===== config.mk =====
export PLATFORM = ihp-sg13g2
export DESIGN_NAME = serial_add32_ctrl
export DESIGN_NICKNAME = d
export VERILOG_FILES = /design/src/rtl/serial_add32_ctrl.sv
export SDC_FILE = /design/constraint.sdc
export NUM_CORES = 1
export LEC_CHECK = 0
export ABC_AREA = 1
export BUFFER_PORTS_ARGS = -buffer_cell sg13g2_buf_4
export CAP_MARGIN = 20
export CORE_MARGIN = 20
export CORE_UTILIZATION = 50
export CTS_BUF_LIST = sg13g2_buf_2
export DETAILED_ROUTE_END_ITERATION = 8
export PLACE_DENSITY = 0.78
export REMOVE_ABC_BUFFERS = 1
export SYNTH_ARGS = -nofsm -noshare
export SYNTH_HDL_FRONTEND = slang
export SYNTH_SLANG_ARGS = --single-unit
export TNS_END_PERCENT = 100

===== constraint.sdc =====
create_clock -name clk_i -period 1.2 [get_ports clk_i]
set_clock_uncertainty 0.05 [all_clocks]
set_input_delay 0.3 -clock clk_i [delete_from_list [all_inputs] [get_ports clk_i]]
set_output_delay 0.3 -clock clk_i [all_outputs]
set_load 0.005 [all_outputs]

===== src/rtl/serial_add32_ctrl.sv =====
// serial_add32_ctrl: 32-bit add/sub built from one 4-bit carry-lookahead slice.
// Processes one nibble per cycle, LSB first, chaining the carry through cr_q.
module serial_add32_ctrl #(
    parameter int WIDTH = 32
) (
    input  logic             clk_i,
    input  logic             reset_n_i,
    input  logic             start_i,
    input  logic             op_sub_i,
    input  logic [WIDTH-1:0] a_i,
    input  logic [WIDTH-1:0] b_i,
    output logic             busy_o,
    output logic             done_o,
    output logic [WIDTH-1:0] result_o,
    output logic             co_o,
    output logic             ov_o
);
    localparam int N  = WIDTH / 4;
    localparam int CW = (N > 1) ? $clog2(N) : 1;

    typedef enum logic [1:0] {IDLE, CALC, DONE} state_t;

    state_t           state_q;
    logic [WIDTH-1:0] a_q, b_q, r_q, result_q;
    logic [CW-1:0]    cnt_q;
    logic             cr_q, busy_q, done_q, co_q, ov_q;

    logic [3:0]       g, p, sum;
    logic             c1, c2, c3, c4;
    logic [WIDTH-1:0] r_d;

    assign g   = a_q[3:0] & b_q[3:0];
    assign p   = a_q[3:0] ^ b_q[3:0];
    assign c1  = g[0] | (p[0] & cr_q);
    assign c2  = g[1] | (p[1] & g[0]) | (p[1] & p[0] & cr_q);
    assign c3  = g[2] | (p[2] & g[1]) | (p[2] & p[1] & g[0]) | (p[2] & p[1] & p[0] & cr_q);
    assign c4  = g[3] | (p[3] & g[2]) | (p[3] & p[2] & g[1]) | (p[3] & p[2] & p[1] & g[0])
               | (p[3] & p[2] & p[1] & p[0] & cr_q);
    assign sum = p ^ {c3, c2, c1, cr_q};
    // New nibble enters at the top so nibble 0 lands at bit 0 after N shifts.
    assign r_d = {sum, r_q[WIDTH-1:4]};

    always_ff @(posedge clk_i) begin
        if (!reset_n_i) begin
            state_q  <= IDLE;
            busy_q   <= 1'b0;
            done_q   <= 1'b0;
            result_q <= '0;
            co_q     <= 1'b0;
            ov_q     <= 1'b0;
            cnt_q    <= '0;
            cr_q     <= 1'b0;
            a_q      <= '0;
            b_q      <= '0;
            r_q      <= '0;
        end else begin
            case (state_q)
                IDLE: begin
                    done_q <= 1'b0;
                    if (start_i) begin
                        a_q     <= a_i;
                        b_q     <= op_sub_i ? ~b_i : b_i;
                        cr_q    <= op_sub_i;
                        cnt_q   <= '0;
                        busy_q  <= 1'b1;
                        state_q <= CALC;
                    end
                end
                CALC: begin
                    a_q   <= a_q >> 4;
                    b_q   <= b_q >> 4;
                    r_q   <= r_d;
                    cr_q  <= c4;
                    cnt_q <= cnt_q + 1'b1;
                    if (cnt_q == CW'(N - 1)) begin
                        result_q <= r_d;
                        co_q     <= c4;
                        ov_q     <= c3 ^ c4;
                        busy_q   <= 1'b0;
                        done_q   <= 1'b1;
                        state_q  <= DONE;
                    end
                end
                DONE: begin
                    done_q  <= 1'b0;
                    state_q <= IDLE;
                end
                default: state_q <= IDLE;
            endcase
        end
    end

    assign busy_o   = busy_q;
    assign done_o   = done_q;
    assign result_o = result_q;
    assign co_o     = co_q;
    assign ov_o     = ov_q;
endmodule


==> results of run 1 <==
[cell usage after synthesis]
cell type / instances / area, um2
a21o_1: 1 / 12.7
a21oi_1: 132 / 1200
a22oi_1: 6 / 65.1
buf_1: 49 / 356
buf_2: 5 / 45.4
buf_4: 2 / 29.0
buf_8: 1 / 23.6
dfrbpq_1: 134 / 6560
inv_1: 40 / 218
inv_2: 2 / 14.5
inv_4: 2 / 21.8
nand2_1: 50 / 363
nand2b_1: 1 / 9.07
nand3_1: 26 / 236
nor2_1: 9 / 65.3
nor2_2: 4 / 43.5
nor2b_1: 29 / 263
nor3_1: 3 / 27.2
o21ai_1: 152 / 1380
tiehi: 1 / 7.26
xnor2_1: 30 / 435
xor2_1: 5 / 72.6
[worst max-delay path: stages (launching register included)]
cell	delay [ps]
dfrbpq_1	190
inv_1	50
nor3_2	100
inv_1	70
nor2_2	100
inv_4	60
nor2_2	80
inv_4	60
buf_2	110
o21ai_1	100
[worst max-delay path by stage]
stage / from / to
2_1_floorplan: state_q[0] / result_o[10]
4_1_cts: state_q[0] / result_o[12]
5_1_grt: state_q[0] / result_o[19]
6_report: cnt_q[0] / result_o[19]
3_5_place_dp: state_q[0] / result_o[7]
3_3_place_gp: start_i / a_q[30]
[registers in the layout (all words and copies together), names as in the netlist]
| signal | flops |
|---|---|
| a_q | 32 |
| b_q | 32 |
| busy_o | 1 |
| cnt_q | 3 |
| co_o | 1 |
| cr_q | 1 |
| done_o | 1 |
| ov_o | 1 |
| r_q | 28 |
| result_o | 32 |
| state_q | 2 |
[placed cells by master, fill, tap and decap left out, types with 12 or more instances in the layout]
cell / n
a21oi_1: 132
buf_1: 60
o21ai_1: 152
nand3_1: 26
buf_4: 115
inv_1: 46
dfrbpq_1: 131
nand2_1: 50
nor2b_1: 29
buf_2: 69
tiehi: 134
xnor2_1: 30
buf_8: 12
[metal layers]
layer,vias up,GRT usage,share of wire,wire (um)
Metal5,-,0,0,0
Metal4,0,0,0.011,231
Metal3,67,0.131,0.45,9790
Metal2,2306,0.198,0.54,11800
Metal1,2977,-,-,-
[kinds of logic after synthesis]
group	after synthesis	synth area share
buf+inv	101	0.0618
compound gates	291	0.232
other cells	1	0.000634
simple gates	122	0.0880
flops	134	0.573
xor+xnor	35	0.0444
[power breakdown]
part           internal, mW  switching, mW
registers              6.42          0.121
logic                 0.486          0.591
clock network         0.815           1.12
total                  7.72           1.83
[area by class of cell]
class,instances,area (um2),share of cell area
inverter,44,254,0.0168
sequential,134,6570,0.435
timing repair buffer,212,2650,0.176
clock inverter,6,32.7,0.00216
multi-input combinational,448,4180,0.277
tie,134,973,0.0644
clock buffer,49,445,0.0294
[repair_timing]
item | 4_1_cts | 5_1_grt
gates cloned | 0 | 0
endpoints found under the setup margin | 3 | 50
resized for setup | 2 | 16
endpoints found under the hold margin | 0 | 5
pin swaps | 0 | 3
setup buffers | 0 | 1
hold buffers | 0 | 5
==> results.toml, run 1 <==
[clock_network]
clock_path_buffers = 3
cts.clk_slew.worst_paths_ps = 50
ctsHtreeMaxLevel = 5
cts_tree = "done"
numCtsBuffers = 49
clock_sinks = 134
clk_latency_ps = 430
root_buffer = "buf_2"

[setup_path]
r2r_start = "cnt_q[0]"
ff2ff_path_depth = 9
worstPathArrival_ps = 1330
r2r_end = "result_o[19]"
reg2reg_slack_ps = 90
required_ps = 1420
crit_fanout = 7
path_class = "reg2reg"
start_kind = "flip-flop"
end_kind = "flip-flop"

[finish]
layout-drive-gt1-share = 0.203
nNetsFinal = 1091
syn_to_final_growth_pct = 31.9
fillers = 1115
utilization = 0.680
fin_cells = 1027
diodes = 0
final_cell_area_um2 = 15100

[floorplan]
design.core.area_um2 = 22200
num_rows = 39
io_pins = 104
start_util = 0.515
die_h_um = 191
die_w_um = 191
dieArea_um2 = 36600
nWellTaps = 0

[placed_design]
dp_slack_ps = 12.8
portBuffers = 103
place_area_um2 = 14500
hpwl_um = 16500
routabilityCongestion = 0.530
dp_cells = 966

[sta]
fmax_ghz = 0.905
period_minus_slack_ps = 1110
tns_ps = 0
worst_pin_slew_ps = 182
postLayoutSetupSlackWorst_ps = 94.6
maxSlewHeadroom = 0.928
drv_slew = 0
finalHoldViolations = 0
drv_fanout = 1
holdWs_ps = 50.2
rsz0062_at_grt = "yes"
finalSetupViolations = 0
post-route-period-util = 0.921

[grt]
track_usage = 0.0805
grt_pass1_wl_um = 34400
grt_antenna_before_repair = 0
gr-total-overflow = 0
grt_pass1_vias = 5524
grt_max_degree = 17

[power_and_ir_drop]
power_mw = 9.55
pwr_density_cell_nw_per_um2 = 633
p_leak_nw = 527
vdd_ir_drop_max_mv = 10.8

[yosys]
ys_ff_latch = 134
synth_cell_types = 22
ys_seq_area_frac = 0.573
synth_area_um2 = 11400
synth_area_per_cell_um2 = 16.7
syn_inst = 684
ys_warn_count = 1

[hold_path]
holdPathStages = 3
holdPathEnd = "b_q[28]"
hold_class = "in2reg"
min_from = "b_i[28]"

[detailed_routing]
vias = 5350
drt_iter0_drc = 323
ant_nets = 0
wl_per_cell_um = 21.2
firstDrtPassIters = 4
drc = 0
drt-total-wl_um = 21800
via_per_inst = 5.21

[job]
drv_cap = 0

[outcome]
status = "finished with violations"
violations = "fanout limit"
Power figures use the tool's default switching activity.
==> run 2, diff against run 1 <==
==> constraint.sdc (replaced) <==
create_clock -name clk_i -period 1.05 [get_ports clk_i]
set_clock_uncertainty 0.05 [all_clocks]
set_input_delay 0.2625 -clock clk_i [delete_from_list [all_inputs] [get_ports clk_i]]
set_output_delay 0.2625 -clock clk_i [all_outputs]
set_load 0.005 [all_outputs]
==> run 2 against run 1 <==
The run ends with fanout limit, setup timing unresolved. Critical path type unchanged. Sequential power grew 14%. Total power increased by 16%. Via count up 7.6%. Critical path depth did not move. Global-route usage up 0.081 points. First-iteration DRC count up 0.31%. Utilization increased by 6.2 points. Flip-flop and latch count did not move. Sequential share of layout area down 3.2 points. Routed wire length rose by 7.6%. Count of clock-buffer cells in the layout did not move. Combinational power grew 31%.
==> results.toml, run 2 (same netlist as run 1, synthesis figures left out) <==
[outcome]
status = "finished with violations"
violations = "fanout limit, setup timing"

[setup_path]
reg2reg_slack_ps = -40
required_ps = 1270
crit_fanout = 8
path_class = "reg2reg"
path_cells = "inv_2 > nor2_2 > inv_2 > nor2_2 > inv_4 > nor2_2 > inv_4 > buf_8 > o21ai_1"
cp_top_family = "buffers and inverters"
end_kind = "flip-flop"
crit_path_max_incr_delay_ps = 200
start_kind = "flip-flop"
worstPathArrival_ps = 1310
crit_buf_inv = 5
slowest_stage = "dfrbpq_2"
crit_path_frequent_cell = "nor2_2"

[job]
drv_cap = 0

[detailed_routing]
wl_per_cell_um = 21.2
via_per_inst = 5.21
ant_nets = 0
vias = 5759
drt-total-wl_um = 23500
drc = 0
firstDrtPassIters = 5
drt_iter0_drc = 324

[clock_network]
numCtsBuffers = 49
root_buffer = "buf_2"
cts.clk_slew.worst_paths_ps = 60
clock_path_buffers = 3
clock_sinks = 134
cts_tree = "done"
clk_latency_ps = 410
ctsHtreeMaxLevel = 5

[placed_design]
hpwl_um = 16900
dp_slack_ps = -43.4
routabilityCongestion = 0.528
portBuffers = 103
dp_cells = 989

[sta]
drv_slew = 0
worst_pin_slew_ps = 183
period_minus_slack_ps = 1090
finalSetupViolations = 15
postLayoutSetupSlackWorst_ps = -43.7
finalHoldViolations = 0
fmax_ghz = 0.914
drv_fanout = 1
post-route-period-util = 1.04
maxSlewHeadroom = 0.927
rsz0062_at_grt = "yes"

[finish]
layout-drive-gt1-share = 0.257
fillers = 968
nNetsFinal = 1170
final_common_cell = "o21ai_1"
fin_cells = 1106
mostFrequentLayoutCells = "o21ai_1, tiehi, a21oi_1, buf_1"
diodes = 0
syn_to_final_growth_pct = 44.0

[grt]
gr-total-overflow = 0
grt_max_degree = 17
grt_antenna_before_repair = 0
grt_pass1_wl_um = 35100
grt_pass1_vias = 5723
track_usage = 0.0813

[floorplan]
nWellTaps = 0
dieArea_um2 = 36600
die_h_um = 191
die_w_um = 191
io_pins = 104
design.core.area_um2 = 22200
start_util = 0.515
num_rows = 39

[power_and_ir_drop]
p_leak_nw = 491
vdd_ir_drop_max_mv = 8.65
power_mw = 11.1
pwr_density_cell_nw_per_um2 = 673

[hold_path]
hold_class = "in2reg"
## run 2: report_power, final
group	internal, mW	switching, mW
clock	0.932	1.27
sequential	7.34	0.140
combinational	0.688	0.717
## run 2: metal layers
metal / track usage / wire [um] / vias to the layer above
Metal1: - / - / 3133
Metal2: 0.202 / 13100 / 2511
Metal3: 0.130 / 9850 / 115
Metal4: 0.000986 / 508 / 0
Metal5: 0 / 0 / -
## run 2: area by class of cell
type / instances / area [um2] / share of cell area
Sequential cell: 134 / 6640 / 0.403
Multi-Input combinational cell: 448 / 4210 / 0.256
Timing Repair Buffer: 291 / 3920 / 0.238
Tie cell: 134 / 973 / 0.0590
Clock buffer: 49 / 445 / 0.0270
Inverter: 44 / 261 / 0.0159
Clock inverter: 6 / 32.7 / 0.00198
## run 2: worst register-to-register path: stages (launching register included)
cell and delay [ps]:
dfrbpq_2 200, inv_2 40, nor2_2 100, inv_2 60, nor2_2 90, inv_4 40, nor2_2 80, inv_4 80
buf_8 100, o21ai_1 110
## run 2: final timing paths
check / from / endpoint / cells after the start
hold / removal: a_i[27] / a_q[27] / 4
setup reg to reg: state_q[0] / result_o[20] / 9
hold reg to reg: r_q[7] / result_o[3] / 2
setup / recovery: state_q[0] / result_o[20] / 9
## run 2: repair_timing
| action | CTS | global route |
|---|---|---|
| setup buffers | 5 | 44 |
| setup endpoints to repair | 63 | 135 |
| hold endpoints to repair | 4 | 9 |
| hold buffers | 4 | 9 |
| gates resized for setup | 15 | 100 |
| pin swaps | 4 | 16 |
## run 2: stage by stage
stage	instance area [um2]	hold slack (ps)	TNS, ps	utilization
global route	16500	2.69	-5030	0.742
CTS	15500	1.38	-17.7	0.696
global placement	14800	225	-2.91	0.667
floorplan	12000	218	-160480	-
finish	16500	45.4	-173	0.742
detailed placement	14800	232	-606	0.667
==> run 3, diff against run 2 <==
--- a/config.mk
+++ b/config.mk
@@ -5,12 +5,11 @@
 export SDC_FILE = /design/constraint.sdc
 export NUM_CORES = 1
 export LEC_CHECK = 0
-export ABC_AREA = 1
 export BUFFER_PORTS_ARGS = -buffer_cell sg13g2_buf_4
 export CAP_MARGIN = 20
 export CORE_MARGIN = 20
 export CORE_UTILIZATION = 50
-export CTS_BUF_LIST = sg13g2_buf_2
+export CTS_BUF_LIST = sg13g2_buf_4 sg13g2_buf_8 sg13g2_buf_16
 export DETAILED_ROUTE_END_ITERATION = 8
 export PLACE_DENSITY = 0.78
 export REMOVE_ABC_BUFFERS = 1
==> run 3 against run 2 <==
Sequential share of layout area down 2.7 points. Utilization is 0.16 points lower. Non-clock buffer count down 61. Register-to-register slack improved by 40 ps. Design area increased by 5.9%. Flip-flop and latch count is the same. The flow finishes with violations (fanout limit).
==> results.toml, run 3 <==
[clock_network]
numCtsBuffers = 49
clock_path_buffers = 3
cts.clk_slew.worst_paths_ps = 30
clock_sinks = 134
cts_tree = "done"
root_buffer = "buf_8"
ctsHtreeMaxLevel = 5
clk_latency_ps = 370

[sta]
finalSetupViolations = 0
fmax_ghz = 0.953
tns_ps = 0
drv_slew = 0
finalHoldViolations = 0
worst_pin_slew_ps = 229
holdWs_ps = 42.1
maxSlewHeadroom = 0.909
drv_fanout = 1
period_minus_slack_ps = 1050
post-route-period-util = 0.999
rsz0062_at_grt = "yes"

[grt]
grt_max_degree = 17
gr-total-overflow = 0
grt_antenna_before_repair = 0
track_usage = 0.0829
grt_pass1_wl_um = 37800
grt_pass1_vias = 5962

[setup_path]
reg2reg_slack_ps = 0.9
worstPathArrival_ps = 1250
crit_fanout = 8
path_class = "reg2reg"
required_ps = 1250
r2r_start = "state_q[1]"
start_kind = "flip-flop"
end_kind = "flip-flop"
ff2ff_path_depth = 7
r2r_end = "result_o[29]"

[detailed_routing]
vias = 5730
dr_wl_metal4_um = 622
drt-total-wl_um = 24500
ant_nets = 0
wl_per_cell_um = 22.2
wl_metal3_um = 10000
via_per_inst = 5.18
wl_metal2_um = 13900
firstDrtPassIters = 5
drt_iter0_drc = 372
drc = 0

[floorplan]
start_util = 0.518
io_pins = 104
die_h_um = 196
design.core.area_um2 = 23600
num_rows = 40
nWellTaps = 0
die_w_um = 196
dieArea_um2 = 38500

[finish]
layout-drive-gt1-share = 0.224
ff_latch_area_um2 = 6570
multi_input_area_um2 = 4940
fillers = 1024
final_common_cell = "tiehi"
syn_to_final_growth_pct = 42.9
nNetsFinal = 1170
mostFrequentLayoutCells = "tiehi, dfrbpq_1, nor2_1, buf_4, nand2_1"
diodes = 0

[yosys]
ys_top_cells_by_area = "dfrbpq_1, nor2_1, nand2_1"
yosys.cell_count.top_type = "dfrbpq_1"
ys_seq_area_frac = 0.537
ys_top_cells_by_count = "dfrbpq_1, nor2_1, nand2_1"
synth_area_per_cell_um2 = 16.3
synth_top_area_share = 0.537
synth_cell_types = 26
syn_inst = 749
ys_warn_count = 1
synth_area_um2 = 12200
yosys.area.top_type = "dfrbpq_1"
ys_ff_latch = 134
synth_flop_cell = "dfrbpq_1"

[job]
drv_cap = 0

[power_and_ir_drop]
p_leak_nw = 532
pwr_density_cell_nw_per_um2 = 859
vdd_ir_drop_max_mv = 11.6

[hold_path]
hold_class = "in2reg"
min_from = "a_i[28]"
holdPathEnd = "a_q[28]"
holdPathStages = 3

[outcome]
status = "finished with violations"
violations = "fanout limit"

[placed_design]
hpwl_um = 17600
portBuffers = 103
routabilityCongestion = 0.532
## run 3: changes by cell type after synthesis, moves of 14 or more
cell     previous run  this run
nand2_1            50       117
buf_1              49        26
nor2b_1            29         1
nand3_1            26        12
nor2_1              9       126
nor3_1              3        32
a21oi_1           132        62
a22oi_1             6        37
buf_2               5        20
mux2_1              0        28
o21ai_1           152        39
## run 3: power by group
part	switching [mW]	internal, mW
Clock	1.89	4.53
Combinational	0.603	0.643
Sequential	0.0999	7.23
## run 3: final cells by class
cell class	count	area share
clock buffer	49	0.0861
clock inverter	6	0.00187
inverter	32	0.0102
multi-input combinational	521	0.283
sequential	134	0.376
tie	134	0.0557
timing repair buffer	230	0.187
## run 3: layer usage
metal   global-route usage  share of wire  vias to the layer above
Metal5                   0        0.00061                        -
Metal1                   -              -                     3148
Metal4            0.000229          0.025                        3
Metal2               0.211           0.57                     2484
Metal3               0.129           0.41                       95
## run 3: logic make-up after synthesis
| group | synth area share |
|---|---|
| and+or+nand+nor | 0.197 |
| AOI/OAI and AO/OA | 0.111 |
| DFF | 0.537 |
| buffers and inverters | 0.0649 |
| xor gates and xnor gates | 0.0475 |
| muxes | 0.0416 |
| other | 0.000594 |
## run 3: through the flow
stage           util  cells  worst slack (ps)  power (mW)  instance area, um2
6_report       0.740   1106             0.853        15.0               17500
4_1_cts        0.726   1099              1.96        15.0               17100
3_5_place_dp   0.655   1034              -209        8.56               15500
3_3_place_gp   0.655   1033             -24.4        8.54               15400
5_1_grt        0.740   1106             -46.5        15.4               17500
2_1_floorplan      -    821             -1820        7.98               12600
## run 3: worst max path at each step
stage                           from      endpoint
after floorplan           state_q[0]  result_o[31]
after global placement       start_i       a_q[21]
after detailed placement  state_q[0]  result_o[10]
after CTS                 state_q[0]       a_q[27]
after global routing        cnt_q[1]  result_o[29]
final                     state_q[1]  result_o[29]
## run 3: worst max-delay path, stage by stage (launching register included)
cell and delay [ps]:
dfrbpq_1 170, nand2b_2 130, buf_2 90, or2_1 150, buf_8 110, buf_1 70
o21ai_1 80, and2_1 100
## run 3: what timing repair did
action / CTS / global route
hold buffers: 0 / 0
setup endpoints to repair: 43 / 76
hold endpoints to repair: 0 / 0
pin swaps: 2 / 10
gates resized for setup: 10 / 47
setup buffers: 10 / 9
